Note: the PDK is modified. The flow below ran on IHP SG13G2 with a modified .lib file, in which the cells' delays, pin capacitances and power were randomly rescaled. The results are therefore not those of the original IHP SG13G2. The other PDK files (.lef, .gds, wire RC) are unchanged.

**src/rtl/bus_arbiter_if.sv**
```systemverilog
// Bus-side signal bundle for the two-master round-robin arbiter.
// The master modport is the arbiter's view; the slave modport is the requester/slave-side view.
interface bus_arbiter_if;
    logic       m1_req;
    logic       m2_req;
    logic [1:0] m1_slave_id;
    logic [1:0] m2_slave_id;
    logic       bus_done;
    logic       m1_grant;
    logic       m2_grant;
    logic [2:0] slave_sel;
    logic       bus_busy;
    logic       dec_err;
    logic       timeout_err;

    modport master (
        input  m1_req, m2_req, m1_slave_id, m2_slave_id, bus_done,
        output m1_grant, m2_grant, slave_sel, bus_busy, dec_err, timeout_err
    );

    modport slave (
        output m1_req, m2_req, m1_slave_id, m2_slave_id, bus_done,
        input  m1_grant, m2_grant, slave_sel, bus_busy, dec_err, timeout_err
    );
endinterface

```
**src/rtl/bus_arbiter.sv**
```systemverilog
// Round-robin owner of the serial system bus for two masters and three slaves.
// Optional BUSY watchdog with forced release is enabled by defining ARB_TIMEOUT_EN.
module bus_arbiter #(
    parameter int unsigned TIMEOUT_CYCLES = 1023,
    parameter int unsigned CNT_W          = 16
) (
    input  logic          clk,
    input  logic          reset,
    bus_arbiter_if.master bus
);

    typedef enum logic [1:0] {
        IDLE    = 2'd0,
        GRANT   = 2'd1,
        BUSY    = 2'd2,
        RELEASE = 2'd3
    } state_t;

    // Masters are encoded 0 = M1, 1 = M2 for owner bookkeeping.
    state_t     state_r;
    logic       last_owner_r;
    logic       owner_r;
    logic       m1_grant_r;
    logic       m2_grant_r;
    logic [2:0] slave_sel_r;
    logic       bus_busy_r;
    logic       dec_err_r;
    logic       timeout_err_r;

    logic       any_req_s;
    logic       winner_s;
    logic [1:0] win_id_s;
    logic       owner_req_s;
    logic       timeout_hit_s;

`ifdef ARB_TIMEOUT_EN
    localparam logic [CNT_W-1:0] WDOG_LAST = CNT_W'(TIMEOUT_CYCLES - 1);
    logic [CNT_W-1:0] wdog_r;
`endif

    function automatic logic [2:0] id_to_sel(input logic [1:0] id);
        logic [2:0] sel;
        case (id)
            2'd0:    sel = 3'b001;
            2'd1:    sel = 3'b010;
            2'd2:    sel = 3'b100;
            default: sel = 3'b000;
        endcase
        return sel;
    endfunction

    // Winner selection and release-condition decode
    always_comb begin
        any_req_s   = bus.m1_req | bus.m2_req;
        winner_s    = 1'b0;
        if (bus.m1_req && bus.m2_req) begin
            winner_s = ~last_owner_r;
        end else if (bus.m2_req) begin
            winner_s = 1'b1;
        end else begin
            winner_s = 1'b0;
        end
        win_id_s    = winner_s ? bus.m2_slave_id : bus.m1_slave_id;
        owner_req_s = owner_r ? bus.m2_req : bus.m1_req;
`ifdef ARB_TIMEOUT_EN
        timeout_hit_s = (wdog_r == WDOG_LAST);
`else
        timeout_hit_s = 1'b0;
`endif
    end

    // Arbitration state machine with registered outputs
    always_ff @(posedge clk or posedge reset) begin
        if (reset) begin
            state_r       <= IDLE;
            last_owner_r  <= 1'b1;
            owner_r       <= 1'b0;
            m1_grant_r    <= 1'b0;
            m2_grant_r    <= 1'b0;
            slave_sel_r   <= 3'b000;
            bus_busy_r    <= 1'b0;
            dec_err_r     <= 1'b0;
            timeout_err_r <= 1'b0;
`ifdef ARB_TIMEOUT_EN
            wdog_r        <= '0;
`endif
        end else begin
            dec_err_r     <= 1'b0;
            timeout_err_r <= 1'b0;
            case (state_r)
                IDLE: begin
                    if (any_req_s) begin
                        // A bad id still rotates priority so a stuck requester cannot starve its peer.
                        last_owner_r <= winner_s;
                        if (win_id_s == 2'd3) begin
                            dec_err_r <= 1'b1;
                            state_r   <= RELEASE;
                        end else begin
                            owner_r     <= winner_s;
                            m1_grant_r  <= ~winner_s;
                            m2_grant_r  <= winner_s;
                            slave_sel_r <= id_to_sel(win_id_s);
                            bus_busy_r  <= 1'b1;
                            state_r     <= GRANT;
                        end
                    end else begin
                        state_r <= IDLE;
                    end
                end
                GRANT: begin
`ifdef ARB_TIMEOUT_EN
                    wdog_r  <= '0;
`endif
                    state_r <= BUSY;
                end
                BUSY: begin
                    if (bus.bus_done || !owner_req_s || timeout_hit_s) begin
                        m1_grant_r    <= 1'b0;
                        m2_grant_r    <= 1'b0;
                        slave_sel_r   <= 3'b000;
                        bus_busy_r    <= 1'b0;
                        timeout_err_r <= timeout_hit_s & ~bus.bus_done & owner_req_s;
                        state_r       <= RELEASE;
                    end else begin
`ifdef ARB_TIMEOUT_EN
                        wdog_r  <= wdog_r + CNT_W'(1);
`endif
                        state_r <= BUSY;
                    end
                end
                RELEASE: begin
                    state_r <= IDLE;
                end
                default: begin
                    m1_grant_r  <= 1'b0;
                    m2_grant_r  <= 1'b0;
                    slave_sel_r <= 3'b000;
                    bus_busy_r  <= 1'b0;
                    state_r     <= IDLE;
                end
            endcase
        end
    end

    assign bus.m1_grant    = m1_grant_r;
    assign bus.m2_grant    = m2_grant_r;
    assign bus.slave_sel   = slave_sel_r;
    assign bus.bus_busy    = bus_busy_r;
    assign bus.dec_err     = dec_err_r;
    assign bus.timeout_err = timeout_err_r;

endmodule
```
**src/flat_wrapper.sv**
```systemverilog
// flat-port wrapper written by rule: the top's interface ports become plain ports
module bus_arbiter_flat 
#(
    parameter int unsigned TIMEOUT_CYCLES = 1023,
    parameter int unsigned CNT_W          = 16
)
  (clk, reset, bus_m1_req, bus_m2_req, bus_m1_slave_id, bus_m2_slave_id, bus_bus_done, bus_m1_grant, bus_m2_grant, bus_slave_sel, bus_bus_busy, bus_dec_err, bus_timeout_err);
  bus_arbiter_if bus_i ();
  input  logic clk;
  input  logic reset;
  input wire logic [$bits(bus_i.m1_req)-1:0] bus_m1_req;
  input wire logic [$bits(bus_i.m2_req)-1:0] bus_m2_req;
  input wire logic [$bits(bus_i.m1_slave_id)-1:0] bus_m1_slave_id;
  input wire logic [$bits(bus_i.m2_slave_id)-1:0] bus_m2_slave_id;
  input wire logic [$bits(bus_i.bus_done)-1:0] bus_bus_done;
  output wire logic [$bits(bus_i.m1_grant)-1:0] bus_m1_grant;
  output wire logic [$bits(bus_i.m2_grant)-1:0] bus_m2_grant;
  output wire logic [$bits(bus_i.slave_sel)-1:0] bus_slave_sel;
  output wire logic [$bits(bus_i.bus_busy)-1:0] bus_bus_busy;
  output wire logic [$bits(bus_i.dec_err)-1:0] bus_dec_err;
  output wire logic [$bits(bus_i.timeout_err)-1:0] bus_timeout_err;
  assign bus_i.m1_req = bus_m1_req;
  assign bus_i.m2_req = bus_m2_req;
  assign bus_i.m1_slave_id = bus_m1_slave_id;
  assign bus_i.m2_slave_id = bus_m2_slave_id;
  assign bus_i.bus_done = bus_bus_done;
  assign bus_m1_grant = bus_i.m1_grant;
  assign bus_m2_grant = bus_i.m2_grant;
  assign bus_slave_sel = bus_i.slave_sel;
  assign bus_bus_busy = bus_i.bus_busy;
  assign bus_dec_err = bus_i.dec_err;
  assign bus_timeout_err = bus_i.timeout_err;
  bus_arbiter #(.TIMEOUT_CYCLES(TIMEOUT_CYCLES), .CNT_W(CNT_W)) u_core (.clk(clk), .reset(reset), .bus(bus_i));
endmodule
```
**config.mk**
```make
export PLATFORM = ihp-sg13g2
export DESIGN_NAME = bus_arbiter_flat
export DESIGN_NICKNAME = d
export VERILOG_FILES = /design/src/rtl/bus_arbiter_if.sv /design/src/rtl/bus_arbiter.sv /design/src/flat_wrapper.sv
export SDC_FILE = /design/constraint.sdc
export NUM_CORES = 1
export LEC_CHECK = 0
export ABC_AREA = 1
export BUFFER_PORTS_ARGS = -buffer_cell sg13g2_buf_4
export CAP_MARGIN = 20
export CORE_AREA = 22 22 85 88
export CTS_CLUSTER_DIAMETER = 150
export DETAILED_ROUTE_END_ITERATION = 8
export DIE_AREA = 0 0 107 110
export GPL_TIMING_DRIVEN = 0
export LIB_FILES = /design/modified/sg13g2_stdcell_typ_1p20V_25C.lib
export MAX_ROUTING_LAYER = Metal4
export PLACE_DENSITY = 0.47
export SYNTH_ARGS = -nofsm -noshare
export SYNTH_HDL_FRONTEND = slang
export SYNTH_SLANG_ARGS = --single-unit
```
**constraint.sdc**
```tcl
create_clock -name clk -period 1.5 [get_ports clk]
set_input_delay 0.225 -clock clk [delete_from_list [all_inputs] [get_ports clk]]
set_output_delay 0.225 -clock clk [all_outputs]
set_load 0.02 [all_outputs]
```
**ihp-sg13g2_excerpts/config.mk**
```make
# Excerpt of ihp-sg13g2/config.mk
# The design's config.mk overrides what is set with ?=.
export DONT_USE_CELLS += \
sg13g2_lgcp_1 \
sg13g2_sighold \
sg13g2_slgcp_1 \
sg13g2_dfrbp_2
export IO_PLACER_V ?= Metal2
export IO_PLACER_H ?= Metal3
export CORE_MARGIN ?= 17.5
export PLACE_DENSITY ?= 0.65
export MIN_ROUTING_LAYER    ?= Metal2
export MAX_ROUTING_LAYER    ?= Metal5
```
**ihp-sg13g2_excerpts/tech.lef**
```lef
# Excerpt of ihp-sg13g2/lef/sg13g2_tech.lef
LAYER Metal1
  TYPE ROUTING ;
  DIRECTION HORIZONTAL ;
  PITCH 0.42 ;
  WIDTH 0.16 ;
END Metal1
LAYER Metal2
  TYPE ROUTING ;
  DIRECTION VERTICAL ;
  PITCH 0.48 ;
  WIDTH 0.20 ;
END Metal2
LAYER Metal3
  TYPE ROUTING ;
  DIRECTION HORIZONTAL ;
  PITCH 0.42 ;
  WIDTH 0.20 ;
END Metal3
LAYER Metal4
  TYPE ROUTING ;
  DIRECTION VERTICAL ;
  PITCH 0.48 ;
  WIDTH 0.20 ;
END Metal4
LAYER Metal5
  TYPE ROUTING ;
  DIRECTION HORIZONTAL ;
  PITCH 0.42 ;
  WIDTH 0.20 ;
END Metal5
# Excerpt of ihp-sg13g2/lef/sg13g2_stdcell.lef
SITE CoreSite
  CLASS CORE ;
  SIZE 0.48 BY 3.78 ;
END CoreSite
```
**ihp-sg13g2_excerpts/setRC.tcl**
```tcl
# Excerpt of ihp-sg13g2/setRC.tcl
# kohm/um and pF/um, for estimates until the routed wires are extracted.
set_layer_rc -layer Metal2 -resistance 2.53519E-03 -capacitance 1.69121E-04
set_layer_rc -layer Metal3 -resistance 1.54329E-03 -capacitance 1.82832E-04
set_layer_rc -layer Metal4 -resistance 6.31424E-04 -capacitance 1.66454E-04
set_layer_rc -layer Metal5 -resistance 6.84051E-04 -capacitance 8.57431E-05
set_wire_rc -signal -resistance 2.07259E-03 -capacitance 1.73072E-04
set_wire_rc -clock -resistance 2.48603E-03 -capacitance 1.44812E-04
```
**ihp-sg13g2_excerpts/modified/cells.lib**
```liberty
/* Modified .lib (not the original IHP SG13G2 values) */
/* An excerpt, not the whole library; the values are the modified ones that the flow read. It holds,
   for a selection of cell families, the type with the most instances after synthesis of run 1. It
   also covers part of the worst setup path after layout of run 1. Some of that path's arcs have
   their delay table, with only the index points near the path's slews and loads. Of an arc's
   conditions, only those that set its delay on the path are kept. Further tables are examples, with
   their first few index points only. Everything else is left out. */
/* /design/modified/sg13g2_stdcell_typ_1p20V_25C.lib (modified) */
library (sg13g2_stdcell_typ_1p20V_25C) {
  delay_model : table_lookup;
  capacitive_load_unit (1,pf);
  leakage_power_unit : "1pW";
  time_unit : "1ns";
  voltage_unit : "1V";
  nom_voltage : 1.2;
  power_lut_template (POWER_7x7ds1) {
    variable_1 : input_transition_time;
    variable_2 : total_output_net_capacitance;
  }
  lu_table_template (TIMING_DELAY_7x7ds1) {
    variable_1 : input_net_transition;
    variable_2 : total_output_net_capacitance;
  }
  power_lut_template (passive_POWER_7x1ds1) {
    variable_1 : input_transition_time;
  }
  cell (sg13g2_a21oi_1) {
    area : 9.072;
    cell_leakage_power : 154.544;
    pin (Y) {
      direction : "output";
      function : "!((A1*A2)+B1)";
      max_capacitance : 0.3;
      timing () {
        related_pin : "B1";
        timing_sense : negative_unate;
        timing_type : combinational;
        when : "(A1 * !A2)";
        cell_fall (TIMING_DELAY_7x7ds1) {
          index_1 ("0.0186, 0.0966");
          index_2 ("0.001, 0.0234, 0.039");
          values ( \
            "0.0213707, 0.071379, 0.104717", \
            "0.0422866, 0.115702, 0.151951" \
          );
        }
      }
      internal_power () {
        related_pin : "B1";
        rise_power (POWER_7x7ds1) {
          index_1 ("0.0186, 0.0966");
          index_2 ("0.001, 0.0234");
          values ( \
            "0.00154335, 0.00185128", \
            "0.00150244, 0.00168001" \
          );
        }
      }
    }
    pin (A1) {
      direction : "input";
      capacitance : 0.0029235;
    }
    pin (A2) {
      direction : "input";
      capacitance : 0.00295801;
    }
    pin (B1) {
      direction : "input";
      capacitance : 0.00279194;
    }
  }
  cell (sg13g2_buf_1) {
    area : 7.2576;
    cell_leakage_power : 142.309;
    pin (X) {
      direction : "output";
      function : "A";
      max_capacitance : 0.3;
      timing () {
        related_pin : "A";
        timing_sense : positive_unate;
        timing_type : combinational;
        cell_rise (TIMING_DELAY_7x7ds1) {
          index_1 ("0.0186, 0.0966, 0.174");
          index_2 ("0.001, 0.0234");
          values ( \
            "0.0740543, 0.171819", \
            "0.123632, 0.22235", \
            "0.154644, 0.254461" \
          );
        }
      }
    }
    pin (A) {
      direction : "input";
      capacitance : 0.0026708;
    }
  }
  cell (sg13g2_dfrbpq_1) {
    area : 48.9888;
    cell_leakage_power : 627.935;
    pin (Q) {
      direction : "output";
      function : "IQ";
      max_capacitance : 0.3;
      timing () {
        related_pin : "CLK";
        timing_sense : non_unate;
        timing_type : rising_edge;
        cell_fall (TIMING_DELAY_7x7ds1) {
          index_1 ("0.0966, 0.174, 0.3294");
          index_2 ("0.001, 0.0234");
          values ( \
            "0.297436, 0.382622", \
            "0.336624, 0.421766", \
            "0.393247, 0.47842" \
          );
        }
      }
    }
    pin (CLK) {
      direction : "input";
      capacitance : 0.0034344;
      internal_power () {
        rise_power (passive_POWER_7x1ds1) {
          index_1 ("0.0186, 0.0966, 0.174");
          values ( \
            "0.00695948, 0.00671611, 0.00673275" \
          );
        }
      }
    }
    pin (D) {
      direction : "input";
      capacitance : 0.00176033;
    }
    pin (RESET_B) {
      direction : "input";
      capacitance : 0.00630746;
    }
    ff (IQ,IQN) {
      clear : "RESET_B'";
      clocked_on : "CLK";
      next_state : "D";
    }
  }
  cell (sg13g2_inv_1) {
    area : 5.4432;
    cell_leakage_power : 82.5342;
    pin (Y) {
      direction : "output";
      function : "!(A)";
      max_capacitance : 0.3;
      timing () {
        related_pin : "A";
        timing_sense : negative_unate;
        timing_type : combinational;
        cell_rise (TIMING_DELAY_7x7ds1) {
          index_1 ("0.0186, 0.0966");
          index_2 ("0.001, 0.0234, 0.039");
          values ( \
            "0.0201534, 0.083199, 0.125574", \
            "0.0390367, 0.124831, 0.168895" \
          );
        }
      }
      internal_power () {
        related_pin : "A";
        rise_power (POWER_7x7ds1) {
          index_1 ("0.0186, 0.0966, 0.174");
          index_2 ("0.001, 0.0234, 0.039");
          values ( \
            "0.00167021, 0.00214778, 0.00214122", \
            "0.00166971, 0.00188194, 0.00196626", \
            "0.00187154, 0.00182067, 0.00187161" \
          );
        }
      }
    }
    pin (A) {
      direction : "input";
      capacitance : 0.0031542;
    }
  }
  cell (sg13g2_inv_2) {
    area : 7.2576;
    pin (Y) {
      direction : "output";
      function : "!(A)";
      max_capacitance : 0.6;
      timing () {
        related_pin : "A";
        timing_sense : negative_unate;
        timing_type : combinational;
        cell_rise (TIMING_DELAY_7x7ds1) {
          index_1 ("0.174, 0.3294");
          index_2 ("0.001, 0.0468");
          values ( \
            "0.0405, 0.156903", \
            "0.0494648, 0.207845" \
          );
        }
      }
    }
    pin (A) {
      direction : "input";
      capacitance : 0.00624237;
    }
  }
  cell (sg13g2_nand2_1) {
    area : 7.2576;
    cell_leakage_power : 146.242;
    pin (Y) {
      direction : "output";
      function : "!(A*B)";
      max_capacitance : 0.3;
    }
    pin (A) {
      direction : "input";
      capacitance : 0.00317452;
    }
    pin (B) {
      direction : "input";
      capacitance : 0.00327593;
    }
  }
  cell (sg13g2_nand3_1) {
    area : 9.072;
    pin (Y) {
      direction : "output";
      function : "!(A*B*C)";
      max_capacitance : 0.3;
      timing () {
        related_pin : "C";
        timing_sense : negative_unate;
        timing_type : combinational;
        cell_fall (TIMING_DELAY_7x7ds1) {
          index_1 ("0.0186, 0.0966");
          index_2 ("0.001, 0.0234, 0.039");
          values ( \
            "0.0777255, 0.261818, 0.388202", \
            "0.112734, 0.304318, 0.43138" \
          );
        }
      }
    }
    pin (A) {
      direction : "input";
      capacitance : 0.00316775;
    }
    pin (B) {
      direction : "input";
      capacitance : 0.00331044;
    }
    pin (C) {
      direction : "input";
      capacitance : 0.00327709;
    }
  }
  cell (sg13g2_nor2_1) {
    area : 7.2576;
    cell_leakage_power : 126.873;
    pin (Y) {
      direction : "output";
      function : "!(A+B)";
      max_capacitance : 0.3;
    }
    pin (A) {
      direction : "input";
      capacitance : 0.00334475;
    }
    pin (B) {
      direction : "input";
      capacitance : 0.00321097;
    }
  }
  cell (sg13g2_nor2_2) {
    area : 10.8864;
    pin (Y) {
      direction : "output";
      function : "!(A+B)";
      max_capacitance : 0.3;
      timing () {
        related_pin : "A";
        timing_sense : negative_unate;
        timing_type : combinational;
        cell_rise (TIMING_DELAY_7x7ds1) {
          index_1 ("0.0186, 0.0966");
          index_2 ("0.001, 0.0234, 0.039");
          values ( \
            "0.0630314, 0.169925, 0.242496", \
            "0.100365, 0.219037, 0.292882" \
          );
        }
      }
    }
    pin (A) {
      direction : "input";
      capacitance : 0.00638365;
    }
    pin (B) {
      direction : "input";
      capacitance : 0.00616475;
    }
  }
  cell (sg13g2_o21ai_1) {
    area : 9.072;
    cell_leakage_power : 144.37;
    pin (Y) {
      direction : "output";
      function : "!((A1+A2)*B1)";
      max_capacitance : 0.3;
      timing () {
        related_pin : "B1";
        timing_sense : negative_unate;
        timing_type : combinational;
        when : "(!A1 * A2)";
        cell_fall (TIMING_DELAY_7x7ds1) {
          index_1 ("0.0966, 0.174");
          index_2 ("0.001, 0.0234, 0.039");
          values ( \
            "0.079544, 0.255603, 0.356711", \
            "0.0966526, 0.30792, 0.415887" \
          );
        }
      }
    }
    pin (A1) {
      direction : "input";
      capacitance : 0.00296696;
    }
    pin (A2) {
      direction : "input";
      capacitance : 0.00293973;
    }
    pin (B1) {
      direction : "input";
      capacitance : 0.00282447;
    }
  }
  cell (sg13g2_tielo) {
    area : 7.2576;
    cell_leakage_power : 51.4847;
    pin (L_LO) {
      direction : "output";
      function : "0";
    }
  }
  cell (sg13g2_xor2_1) {
    area : 14.5152;
    cell_leakage_power : 186.665;
    pin (X) {
      direction : "output";
      function : "(A^B)";
      max_capacitance : 0.3;
      timing () {
        related_pin : "A";
        timing_sense : non_unate;
        timing_type : combinational;
        cell_rise (TIMING_DELAY_7x7ds1) {
          index_1 ("0.0186, 0.0966, 0.174");
          index_2 ("0.001, 0.0234, 0.039");
          values ( \
            "0.085153, 0.276467, 0.407498", \
            "0.126642, 0.324462, 0.455919", \
            "0.152032, 0.364864, 0.497421" \
          );
        }
      }
    }
    pin (A) {
      direction : "input";
      capacitance : 0.00505584;
    }
    pin (B) {
      direction : "input";
      capacitance : 0.00451934;
    }
  }
}
```
Results with the modified .lib:
# Word-level counts from Yosys, hierarchy flattened
# Index checks and enable logic that the tools add are counted.
[word_totals]
regBits = 11
input_bits = 9
[op_classes]
n_eq_ne = 9
n_mux = 26
bitwise = 4
reduce_logical = 9
[ops]
columns = ["operator", "n"]
rows = [
  ["two-way mux 1 bit", 14],
  ["two-way mux 3 bit", 3],
  ["one-hot mux 3 bit (3 select lines)", 1],
  ["== test 2 bit, second input constant", 4],
  ["one-hot mux 2 bit (4 select lines)", 1],
  ["two-way mux 2 bit", 3],
  ["one-hot mux 1 bit (2 select lines)", 3],
  ["one-hot mux 3 bit (2 select lines)", 1],
  ["== test 2 x 1 -> 1 bit, second input constant", 2],
  ["zero test 2 bit", 2],
  ["inequality test 2 x 1 -> 1 bit, second input constant", 2],
  ["AND reduction 4 bit", 1],
  ["NOT 1 bit", 3],
  ["AND reduction 3 bit", 1],
  ["inequality test 2 bit, second input constant", 1],
  ["AND reduction 2 bit", 1],
  ["nonzero test 2 bit", 1],
  ["logical AND 1 bit", 1],
  ["zero test 1 bit", 1],
  ["logical OR 1 bit", 1],
  ["bitwise OR 1 bit", 1],
]

# Depth between registers and ports, before layout
# Gate-level depths: netlist of run 1.
[depth]
ltp_word = 8
ltp_mapped = 10

# Worst setup path after synthesis of run 1
# Ideal clock, no wire load.
[synth_timing]
path_kind = "register to register"
start = "register u_core.state_r[1]"
end = "register u_core.slave_sel_r[1] (netlist: u_core.bus.slave_sel[1])"
setup_time_ns = 0.180
arrival_time_ns = 0.900
required_time_ns = 1.320
setup_slack_ns = 0.419
stages_incl_launch_ff = 8
path_buffers = 0
synth_period_minus_slack_ns = 1.081
path_cell_list = "dfrbpq_1 > nor2_2 > o21ai_1 > inv_2 > nand3_1 > inv_1 > a21oi_1 > inv_1"
[synth_via]
elab_chain_cells = 3
[synth_rtl]
columns = ["element", "line_no", "rtl"]
rows = [
  ["start: declaration", "bus_arbiter.sv:20", "state_t state_r;"],
  ["start signal: assignment", "bus_arbiter.sv:75", "state_r <= IDLE;"],
  ["start signal: assignment", "bus_arbiter.sv:97", "state_r <= RELEASE;"],
  ["start signal: assignment", "bus_arbiter.sv:104", "state_r <= GRANT;"],
  ["== test 2 bit / zero test 2 bit (equally long branches)", "bus_arbiter.sv:90", "case (state_r)"],
  ["inequality test 2 x 1 -> 1 bit (no line) (tied with other cells)", "n/a", ""],
  ["AND reduction 4 bit (no line)", "n/a", ""],
  ["end signal: assignment", "bus_arbiter.sv:102", "slave_sel_r <= id_to_sel(win_id_s);"],
  ["end: declaration", "bus_arbiter.sv:25", "logic [2:0] slave_sel_r;"],
]
# Parallel ways exist; a longest one is shown, timed or not.
# A chain may end at the register's enable or synchronous reset.

# Final worst setup path of run 1
# Same ends and word-level chain as after synthesis.

# The excerpt's cells in the synthesized netlist of run 1
[synth_cells_by_type]
columns = ["cell", "n", "total_area_um2"]
rows = [
  ["inv_1", 23, 125.2],
  ["a21oi_1", 13, 117.9],
  ["dfrbpq_1", 11, 538.9],
  ["nand2_1", 7, 50.8],
  ["nor2_1", 4, 29.0],
  ["inv_2", 3, 21.8],
  ["nor2_2", 2, 21.8],
  ["xor2_1", 1, 14.5],
  ["nand3_1", 1, 9.1],
  ["o21ai_1", 1, 9.1],
  ["buf_1", 1, 7.3],
  ["tielo", 1, 7.3],
  ["types not in the excerpt (4)", 9, 116.1],
  ["all cells", 77, 1068.7],
]

# Worst setup path after layout of run 1, arc by arc
# Loads are pin plus wire capacitance. Wire resistance can move a delay away from a plain table lookup.
[layout_path_start]
path_kind = "register to register"
launch_clk_at_ns = 0.2631
[layout_path_arcs]
columns = ["cell", "arc", "edges", "input_wire_delay_ns", "input_slew_ns", "fanout", "load_pF", "cell_delay_ns", "out_arrival_ns"]
rows = [
  ["dfrbpq_1", "CLK to Q", "rise to fall", 0.0000, 0.1075, 3, 0.0177, 0.3662, 0.6293],
  ["nor2_2", "A to Y", "fall to rise", 0.0002, 0.0962, 2, 0.0087, 0.1410, 0.7705],
  ["o21ai_1", "B1 to Y", "rise to fall", 0.0001, 0.0999, 4, 0.0210, 0.2388, 1.0094],
  ["inv_2", "A to Y", "fall to rise", 0.0002, 0.2186, 3, 0.0198, 0.0958, 1.1054],
  ["nand3_1", "C to Y", "rise to fall", 0.0002, 0.0789, 1, 0.0039, 0.1297, 1.2353],
  ["inv_1", "A to Y", "fall to rise", 0.0000, 0.0878, 1, 0.0046, 0.0501, 1.2854],
  ["a21oi_1", "B1 to Y", "rise to fall", 0.0000, 0.0385, 1, 0.0054, 0.0376, 1.3230],
  ["inv_1", "A to Y", "fall to rise", 0.0001, 0.0643, 1, 0.0038, 0.0408, 1.3638],
]
[layout_path_end]
arrival_time_ns = 1.3638
required_time_ns = 1.5988
setup_slack_ns = 0.2349

Results with the modified .lib:
==> results.md, run 1 <==
- Delay of the slowest cell on the worst path: approximately 0.37 ns
- Share of the clock period used by the worst path: 0.843
- Leak Pwr: ~0.16 uW
- Number of synthesized register bits: 11
- Most used cells in the layout excluding fill and tap cells: 24 x inv_1, 15 x buf_4, 13 x a21oi_1, 11 x dfrbpq_1, 7 x nand2_1
- Core outline area: a little over 0.004 sq mm
- Clk sinks: 11
- Clock buffer count from CTS: 3
- WP data arrival: ~1.4 ns
- Share of cells above drive strength 1: 0.309
- Area enclosed by the die boundary: approximately 0.012 sq mm
- Pins over their fanout limit: 0
- Post-Synthesis Mean Instance Area: between 10 and 15 sq um
- WL/cell: 19.6 um
- Yosys Warn Count: 1
- Starting Density: 0.264
- Number of setup violations in the final report: 0
- Setup repair after global routing missed its margin: no
- Aggregate global routing overflow: 0
- Via count of the first global-routing pass: approximately 540
- Top-Level Pins: 17
- Clock latency on the worst-skew pair: between 0.2 and 0.3 ns
- Layout overhead on the synthesized area: 24.1%
- Vertical die dimension: roughly 110 um
- Xor-xnor portion of the synthesized cell area: 0.0136
- Category of the most critical setup path: reg -> reg
- Post-cts gate resize count: 0
- DRC violation total after the first TritonRoute iteration: 24
- Count of buffers from port buffering: 15
- Setup Buffers After CTS: 0
- Clock Path Buffers: 2
- Max Clock Freq: around 790 MHz
- Antenna-violating nets left: 0
- Setup skew after layout: 0.00288 ns
- Kind of end point of the critical path: flop
- Number of max-cap violations: 0
- Req. time, crit path: 1.60 ns
- Register-to-register setup slack: around 0.23 ns
- Post-layout util: 0.328
- Proportion of synthesized area in mux cells: 0
- Cts-stage hold buffer count: 0
- Mapped Nets: 86
- Maximum resistive drop on vdd: 0.00229 V
- Synthesized cell area: approximately 0.0011 sq mm
- Critical path cell sequence: nor2_2 > o21ai_1 > inv_2 > nand3_1 > inv_1 > a21oi_1 > inv_1
- Slowest CP cell: dfrbpq_1
- Total negative setup slack: 0 ns
- Final critical-path setup slack: ~0.23 ns
- Commonest non-fill, non-tap cell in the layout: inv_1
- Final #Nets: around 110
- Number of placement rows: 17
- Sequential cell area fraction in the yosys report: 0.504
- Power density of the placed cells: ~670 mW/mm^2
- HPWL Detailed: between 1500 and 2000 um
- Number of antenna cells inserted: 0
- Tmin final: around 1.3 ns
- Maximum number of pins on one net before global-route repair: 9
- Area fraction in compound gates after synthesis: 0.199
- Worst slew margin relative to its limit: 0.833
- Minimum setup slack after placement: approximately 0.24 ns
- Drc violations: 0
- Final Wtd Congestion: roughly 0.6
- Cell count after synthesis: 77
- Total power: roughly 890 uW
- Cell with the most instances on the worst path: inv_1
- Tap Cells: 0
- Area fraction in and, or, nand and nor cells after synthesis: 0.132
- TritonCTS clock tree: built
- Final hold vios: 0
- First-pass iteration count of the detailed router: 4
- Global-route wire length before repair: 3270 um
- Die X-Extent: around 110 um
- Antenna violations before repair: 0
- Library cells used by synthesis: 16
- Clk slew on worst S/H paths: 0.11 ns
- Post-detailed-route via-to-cell ratio: 4.80
- Slew at the pin closest to its max-slew limit: 0.419 ns
- Final WL: about 1900 um
- Global-route total usage across every layer: 0.0362
- Dominant combinational cell family by area after synthesis: compound AO/OA/AOI/OAI gates
- Min-Delay Path Class: in -> async
- Largest fanout of any net on the critical path: 4
- Startpoint type of the worst setup path: flop
- Run status: finished clean
- Max-slew violation total from the final report: 0
- Clock tree root buffer cell: buf_2
- H-tree levels: 1
- Routed vias: 466
==> cell usage after synthesis (all sizes together) <==
library cell,number,area share
tielo,1,0.0068
nor2,6,0.048
xor2,1,0.014
nand3,1,0.0085
a21oi,18,0.18
a21o,1,0.012
nand2b,1,0.0085
o21ai,1,0.0085
buf,1,0.0068
inv,26,0.14
dfrbpq,11,0.50
nand2,9,0.068
==> critical path, delay by kind of cell, from the launching register on <==
family                 cells  cell delay, ns
DFF                        1            0.37
buffers and inverters      3            0.19
AOI/OAI and AO/OA          2            0.28
and+or+nand+nor            2            0.27
==> flip-flops by register name, summed over array words and instances, names as in the netlist <==
register	count
u_core.bus.m2_grant	1
u_core.last_owner_r	1
u_core.bus.slave_sel	3
u_core.bus.dec_err	1
u_core.owner_r	1
u_core.bus.m1_grant	1
u_core.bus.bus_busy	1
u_core.state_r	2
==> stage by stage <==
step	hold WS [ns]	area (sq um)	cells
floorplan	0.394	1070	77
global placement	0.402	1290	92
detailed placement	0.405	1290	93
CTS	0.332	1330	97
global route	0.315	1330	97
finish	0.342	1330	97
==> worst paths after layout <==
check                      depth (start not counted)                       to                    start
max                                                7  u_core.bus.slave_sel[1]        u_core.state_r[1]
min                                                2           u_core.owner_r                    reset
max reg2reg                                        7  u_core.bus.slave_sel[1]        u_core.state_r[1]
min reg2reg                                        2  u_core.bus.slave_sel[2]  u_core.bus.slave_sel[2]
max in group asynchronous                          3      u_core.bus.m1_grant                    reset
min in group clk                                   7  u_core.bus.slave_sel[2]       bus_m1_slave_id[1]
==> per-layer routing <==
layer   GRT usage  wire length (um)  share of wire  vias to the layer above
Metal5          -                 0              0                        -
Metal1          -                 -              -                      274
Metal4          0                 6         0.0032                        0
Metal3     0.0430               750           0.39                        2
Metal2     0.0637              1140           0.60                      190
==> power breakdown <==
group	internal [uW]	switching [uW]
clock network	38.2	67.7
registers	360	51.1
logic	149	228
total	547	347
==> cell type report <==
cell class                 instances  area, sq um
buffer                             1         7.26
clock buffer                       3         27.2
clock inverter                     1         5.44
fill                             286         2710
inverter                          26          147
multi-input combinational         38          368
sequential                        11          539
tie                                1         7.26
timing repair buffer              16          225
==> logic make-up (layout without fill, tap and decap cells) <==
logic type                count (synthesis)  in the layout
DFF                                      11             11
other                                     1              1
xor gates and xnor gates                  1              1
AOI/OAI and AO/OA                        20             20
and+or+nand+nor                          17             17
buffers and inverters                    27             47
Power figures use the tool's default switching activity.
==> run 2, diff against run 1 <==
Settings changed: PLACE_DENSITY 0.47 to 0.48.
Clock period 1.5 ns to 1.1 ns, I/O delays scaled along.
Results with the modified .lib:
==> results.md, run 2 (synthesis results as in run 1) <==
- Run status: finished, violations left
- Failing checks: negative setup slack
- Clk slew on worst S/H paths: 0.12 ns (about the same)
- Clock tree root buffer cell: buf_2
- Antenna violations before repair: 0 (unchanged)
- Area occupied by multi-input gates: 412 sq um (+12%)
- CP delay by family, top: compound AO/OA/AOI/OAI gates
- Register-to-register setup slack: -0.07 ns (-0.31 ns)
- Maximum resistive drop on vdd: 0.00571 V (+150%)
- TritonCTS clock tree: built
- Pins over their fanout limit: 0 (unchanged)
- Area enclosed by the die boundary: 0.0118 sq mm (unchanged)
- Setup skew after layout: 0.0112 ns (+0.00832 ns)
- Post-layout util: 0.357 (+0.0283)
- Layout overhead on the synthesized area: 34.8%
- First-pass iteration count of the detailed router: 4 (unchanged)
- WL/cell: 19.4 um (-0.86%)
- DRC violation total after the first TritonRoute iteration: 39 (+63%)
- Max-slew violation total from the final report: 0 (unchanged)
- Vertical die dimension: 110 um (unchanged)
- Category of the most critical setup path: reg -> reg
- H-tree levels: 1 (unchanged)
- Clock latency on the worst-skew pair: 0.28 ns (+0.02 ns)
- Top-Level Pins: 17 (unchanged)
- Worst slew margin relative to its limit: 0.839 (+0.00589)
- Most used cells in the layout excluding fill and tap cells: 22 x inv_1, 15 x buf_4, 11 x a21oi_2, 10 x buf_1, 8 x dfrbpq_1
- Antenna-violating nets left: 0 (unchanged)
- Global-route wire length before repair: 3560 um (+8.8%)
- Final critical-path setup slack: -0.0744 ns (-0.309 ns)
- Final hold vios: 0 (unchanged)
- Number of setup violations in the final report: 10 (+10)
- Tap Cells: 0 (unchanged)
- Count of buffers from port buffering: 15 (unchanged)
- Req. time, crit path: 1.22 ns (-0.38 ns)
- Leak Pwr: 0.156 uW (-2.9%)
- Most used routing layer: Metal2
- Final WL: 2040 um (+7.3%)
- Share of the clock period used by the worst path: 1.07 (+0.224)
- Slew at the pin closest to its max-slew limit: 0.405 ns (-0.0148 ns)
- Setup repair after global routing missed its margin: yes
- Tmin final: 1.17 ns (-0.0907 ns)
- Startpoint type of the worst setup path: flop
- WP data arrival: 1.30 ns (-0.06 ns)
- Starting Density: 0.264 (unchanged)
- Clock buffer count from CTS: 3 (unchanged)
- Global routing usage on Metal4: 0 (unchanged)
- Number of flip-flops under the largest register name: 3 (unchanged)
- Final std cells w/o fill: 105 (+8.2%)
- Via count of the first global-routing pass: 577 (+7.1%)
- Critical path cell sequence: nor2_2 > o21ai_1 > a21oi_2 > nand2b_1 > inv_1 > a21oi_2 > inv_1
- Number of antenna cells inserted: 0 (unchanged)
- Metal2 global-route usage: 0.0719 (+0.00817)
- Cts-stage hold buffer count: 0 (unchanged)
- Clk sinks: 11 (unchanged)
- Max Clock Freq: 852 MHz (+7.7%)
- Global-route total usage across every layer: 0.0392 (+0.00299)
- Total buffers and inverters traversed by the critical path: 2 (-1)
- Maximum number of pins on one net before global-route repair: 9 (unchanged)
- Power density of the placed cells: 917 mW/mm^2 (+36%)
- HPWL Detailed: 1640 um (+0.44%)
- Final #Nets: 115 (+7.5%)
- Drc violations: 0 (unchanged)
- Share of cells above drive strength 1: 0.419 (+0.110)
- Kind of end point of the critical path: flop
- Cell count after placement: 93 (unchanged)
- Min-Delay Path Class: in -> reg
- Global Route Metal3 Usage: 0.0443 (+0.00127)
- # fillers: 289 (+1.0%)
- Core outline area: 0.00404 sq mm (unchanged)
- Aggregate global routing overflow: 0 (unchanged)
- Largest fanout of any net on the critical path: 4 (unchanged)
- Delay of the slowest cell on the worst path: 0.35 ns (-0.02 ns)
- Final Wtd Congestion: 0.596 (-0.42%)
- Commonest non-fill, non-tap cell in the layout: inv_1
- Number of placement rows: 17 (unchanged)
- Clock Path Buffers: 2 (unchanged)
- Post-detailed-route via-to-cell ratio: 4.81 (+0.11%)
- Routed vias: 505 (+8.4%)
- Die X-Extent: 107 um (unchanged)
- Sequential cell area: 544 sq um (+1.0%)
- Number of max-cap violations: 0 (unchanged)
- Slowest CP cell: dfrbpq_2
-- run 2: stage by stage --
step           power [uW]  hold WS [ns]  TNS, ns  setup WS (ns)  area (sq um)
2_1_floorplan         887         0.394        0         0.0195          1070
6_report             1320         0.243   -0.505        -0.0744          1440
3_5_place_dp         1100         0.414    -1.36         -0.123          1290
4_1_cts              1280         0.242   -0.531        -0.0893          1370
5_1_grt              1450         0.247    -1.62         -0.194          1440
3_3_place_gp         1090         0.406   -0.862         -0.138          1290
-- run 2: cell type report --
class	instances	share of cell area
plain buffers	1	0.00504
clock buffers	3	0.0189
clock inverters	1	0.00378
inverters	26	0.107
multi-input cells	38	0.286
flip-flops and latches	11	0.378
tie cells	1	0.00504
repair buffers	24	0.196
-- run 2: power breakdown --
group / total, uW / internal [uW] / switching, uW
clock: 149 / 52.1 / 96.9
sequential: 572 / 498 / 74.2
combinational: 599 / 245 / 354
total: 1320 / 795 / 525
-- run 2: worst min-delay path: cells and delay by family --
kind / cells / cell delay (ns)
AOI/OAI and AO/OA: 4 / 0.16
buffers and inverters: 2 / 0.12
and+or+nand+nor: 1 / 0.06
-- run 2: what timing repair did --
item,CTS,global route
resized for setup,6,9
setup buffers,3,5
endpoints found under the setup margin,10,11
pin swaps,3,4
cloned,0,0
-- run 2: per-layer routing --
layer   vias to the layer above  wire length (um)
Metal4                        0                18
Metal2                      208              1230
Metal5                        -                 0
Metal3                        6               787
Metal1                      291                 -
-- run 2: path summary, 6_finish.rpt --
path / startpoint / endpoint / cells after the start
setup / recovery: u_core.state_r[0] / u_core.bus.m1_grant / 7
hold / removal: bus_m1_slave_id[1] / u_core.bus.slave_sel[2] / 7
setup reg to reg: u_core.state_r[0] / u_core.bus.m1_grant / 7
hold reg to reg: u_core.bus.slave_sel[2] / u_core.bus.slave_sel[2] / 2
max in group asynchronous: reset / u_core.last_owner_r / 3
min in group asynchronous: reset / u_core.owner_r / 2
==> run 3, diff against run 2 <==
--- a/config.mk
+++ b/config.mk
@@ -18,2 +18,3 @@
 export PLACE_DENSITY = 0.48
+export RECOVER_POWER = 25
 export SYNTH_ARGS = -nofsm -noshare
==> constraint.sdc (replaced) <==
create_clock -name clk -period 1.1 [get_ports clk]
set_input_delay 0.22 -clock clk [delete_from_list [all_inputs] [get_ports clk]]
set_output_delay 0.22 -clock clk [all_outputs]
set_load 0.02 [all_outputs]
Results with the modified .lib:
==> results.md, run 3 (synthesis results as in run 1) <==
- Routed vias: 505 (unchanged)
- Critical path cell sequence: nor2_2 > o21ai_1 > a21oi_2 > nand2b_1 > inv_1 > a21oi_2 > inv_1
- Category of the most critical setup path: reg -> reg
- Layout overhead on the synthesized area: 35.1%
- Cts-stage hold buffer count: 0 (unchanged)
- Maximum number of pins on one net before global-route repair: 9 (unchanged)
- Number of placement rows: 17 (unchanged)
- Starting Density: 0.264 (unchanged)
- Total buffers and inverters traversed by the critical path: 2 (unchanged)
- Clock tree root buffer cell: buf_2
- Pins over their fanout limit: 0 (unchanged)
- Clock buffer count from CTS: 3 (unchanged)
- Global-route wire length before repair: 3560 um (unchanged)
- Commonest non-fill, non-tap cell in the layout: inv_1
- Tmin final: 1.17 ns (+0.0000239 ns)
- Setup skew after layout: 0.0112 ns (-0.0000258 ns)
- First-pass iteration count of the detailed router: 4 (unchanged)
- CP delay by family, top: compound AO/OA/AOI/OAI gates
- Setup repair after global routing missed its margin: yes
- Slowest CP cell: dfrbpq_2
- Metal4 Routed Length: 18 um (unchanged)
- Slew at the pin closest to its max-slew limit: 0.404 ns (-0.000760 ns)
- Largest fanout of any net on the critical path: 4 (unchanged)
- TritonCTS clock tree: built
- DRC violation total after the first TritonRoute iteration: 40 (+2.6%)
- Area enclosed by the die boundary: 0.0118 sq mm (unchanged)
- Min-Delay Path Class: in -> reg
- Failing checks: negative setup slack
- Kind of end point of the critical path: flop
- WL/cell: 19.4 um (-0.20%)
- Vertical die dimension: 110 um (unchanged)
- Core outline area: 0.00404 sq mm (unchanged)
- Drc violations: 0 (unchanged)
- H-tree levels: 1 (unchanged)
- Share of cells above drive strength 1: 0.429 (+0.00952)
- Die X-Extent: 107 um (unchanged)
- Total negative setup slack: -0.506 ns (-0.000353 ns)
- # fillers: 288 (-0.35%)
- Leak Pwr: 0.156 uW (about the same)
- Startpoint type of the worst setup path: flop
- Clock Path Buffers: 2 (unchanged)
- Area occupied by multi-input gates: 412 sq um (unchanged)
- Number of max-cap violations: 0 (unchanged)
- Via count of the first global-routing pass: 577 (unchanged)
- Maximum resistive drop on vdd: 0.00571 V (about the same)
- Max Clock Freq: 852 MHz (about the same)
- Antenna violations before repair: 0 (unchanged)
- Worst slew margin relative to its limit: 0.839 (about the same)
- Number of antenna cells inserted: 0 (unchanged)
- Final WL: 2030 um (-0.20%)
- Clk sinks: 11 (unchanged)
- Final hold vios: 0 (unchanged)
- Sequential cell area: 548 sq um (+0.67%)
- Final #Nets: 115 (unchanged)
- Run status: finished, violations left
- Number of setup violations in the final report: 10 (unchanged)
- Top-Level Pins: 17 (unchanged)
- Number of flip-flops under the largest register name: 3 (unchanged)
- Final Wtd Congestion: 0.596 (unchanged)
- Tap Cells: 0 (unchanged)
- Share of the clock period used by the worst path: 1.07 (about the same)
- Wire length the detailed router placed on Metal2: 1230 um (unchanged)
- Post-detailed-route via-to-cell ratio: 4.81 (unchanged)
- Top layer in use: Metal4
- Req. time, crit path: 1.22 ns (about the same)
- Aggregate global routing overflow: 0 (unchanged)
- Antenna-violating nets left: 0 (unchanged)
- Clk slew on worst S/H paths: 0.12 ns (about the same)
- Delay of the slowest cell on the worst path: 0.35 ns (about the same)
- Worst hold-check slack: 0.298 ns (+0.0550 ns)
- HPWL Detailed: 1640 um (unchanged)
- Max-slew violation total from the final report: 0 (unchanged)
- Metal3 wire length: 783 um (-0.51%)
- Global-route total usage across every layer: 0.0392 (unchanged)
- Power density of the placed cells: 917 mW/mm^2 (about the same)
- Count of buffers from port buffering: 15 (unchanged)
- WP data arrival: 1.30 ns (about the same)
- Clock latency on the worst-skew pair: 0.28 ns (about the same)
- Final critical-path setup slack: -0.0744 ns (-0.0000239 ns)
- Most used cells in the layout excluding fill and tap cells: 22 x inv_1, 14 x buf_4, 11 x a21oi_2, 10 x buf_1, 7 x a21oi_1
## run 3: cell types whose count changed in the layout (fill, tap and decap cells not counted), sizes merged
cell / previous run / this run
buf: 28 / 27
dlygate4sd2: 0 / 1
## run 3: final cells by class
class / instances / area share
inverters: 26 / 0.107
clock inverters: 1 / 0.00377
clock buffers: 3 / 0.0188
plain buffers: 1 / 0.00503
multi-input cells: 38 / 0.285
tie cells: 1 / 0.00503
flip-flops and latches: 11 / 0.379
repair buffers: 24 / 0.196
## run 3: timing repair
item	4_1_cts	5_1_grt
endpoints found under the setup margin	10	11
setup buffers	3	5
pin swaps	3	4
resized for setup	6	11
## run 3: metrics by stage
stage	utilization	power [uW]	cell area [sq um]	cells	setup slack (ns)
finish	0.357	1320	1440	105	-0.0744
global route	0.357	1450	1440	105	-0.194
CTS	0.339	1280	1370	100	-0.0893
detailed placement	0.320	1100	1290	93	-0.159
global placement	0.318	1090	1290	92	-0.156
floorplan	-	887	1070	77	0.0195
## run 3: metal layers
metal   vias up  GRT usage
Metal3        6     0.0443
Metal1      291          -
Metal2      208     0.0719
Metal5        -          -
Metal4        0          0
## run 3: final timing paths
check,start,end,slack (ns),cells after the start
max,u_core.state_r[0],u_core.bus.m1_grant,-0.07,7
min,bus_m1_slave_id[1],u_core.bus.slave_sel[2],0.30,7
max reg2reg,u_core.state_r[0],u_core.bus.m1_grant,-0.07,7
min reg2reg,u_core.bus.slave_sel[2],u_core.bus.slave_sel[2],0.45,2
max in group asynchronous,reset,u_core.last_owner_r,0,3
min in group asynchronous,reset,u_core.owner_r,0.51,2
## run 3: worst register-to-register path, delay by kind of cell, from the launching register on
family / cells / stage delay (ns)
AOI/OAI and AO/OA: 3 / 0.38
DFF: 1 / 0.35
and+or+nand+nor: 2 / 0.22
buffers and inverters: 2 / 0.08
## run 3: power breakdown
| group | switching (uW) | total [uW] | internal, uW |
|---|---|---|---|
| combinational | 354 | 599 | 245 |
| sequential | 74.2 | 575 | 501 |
| clock | 96.9 | 149 | 52.1 |
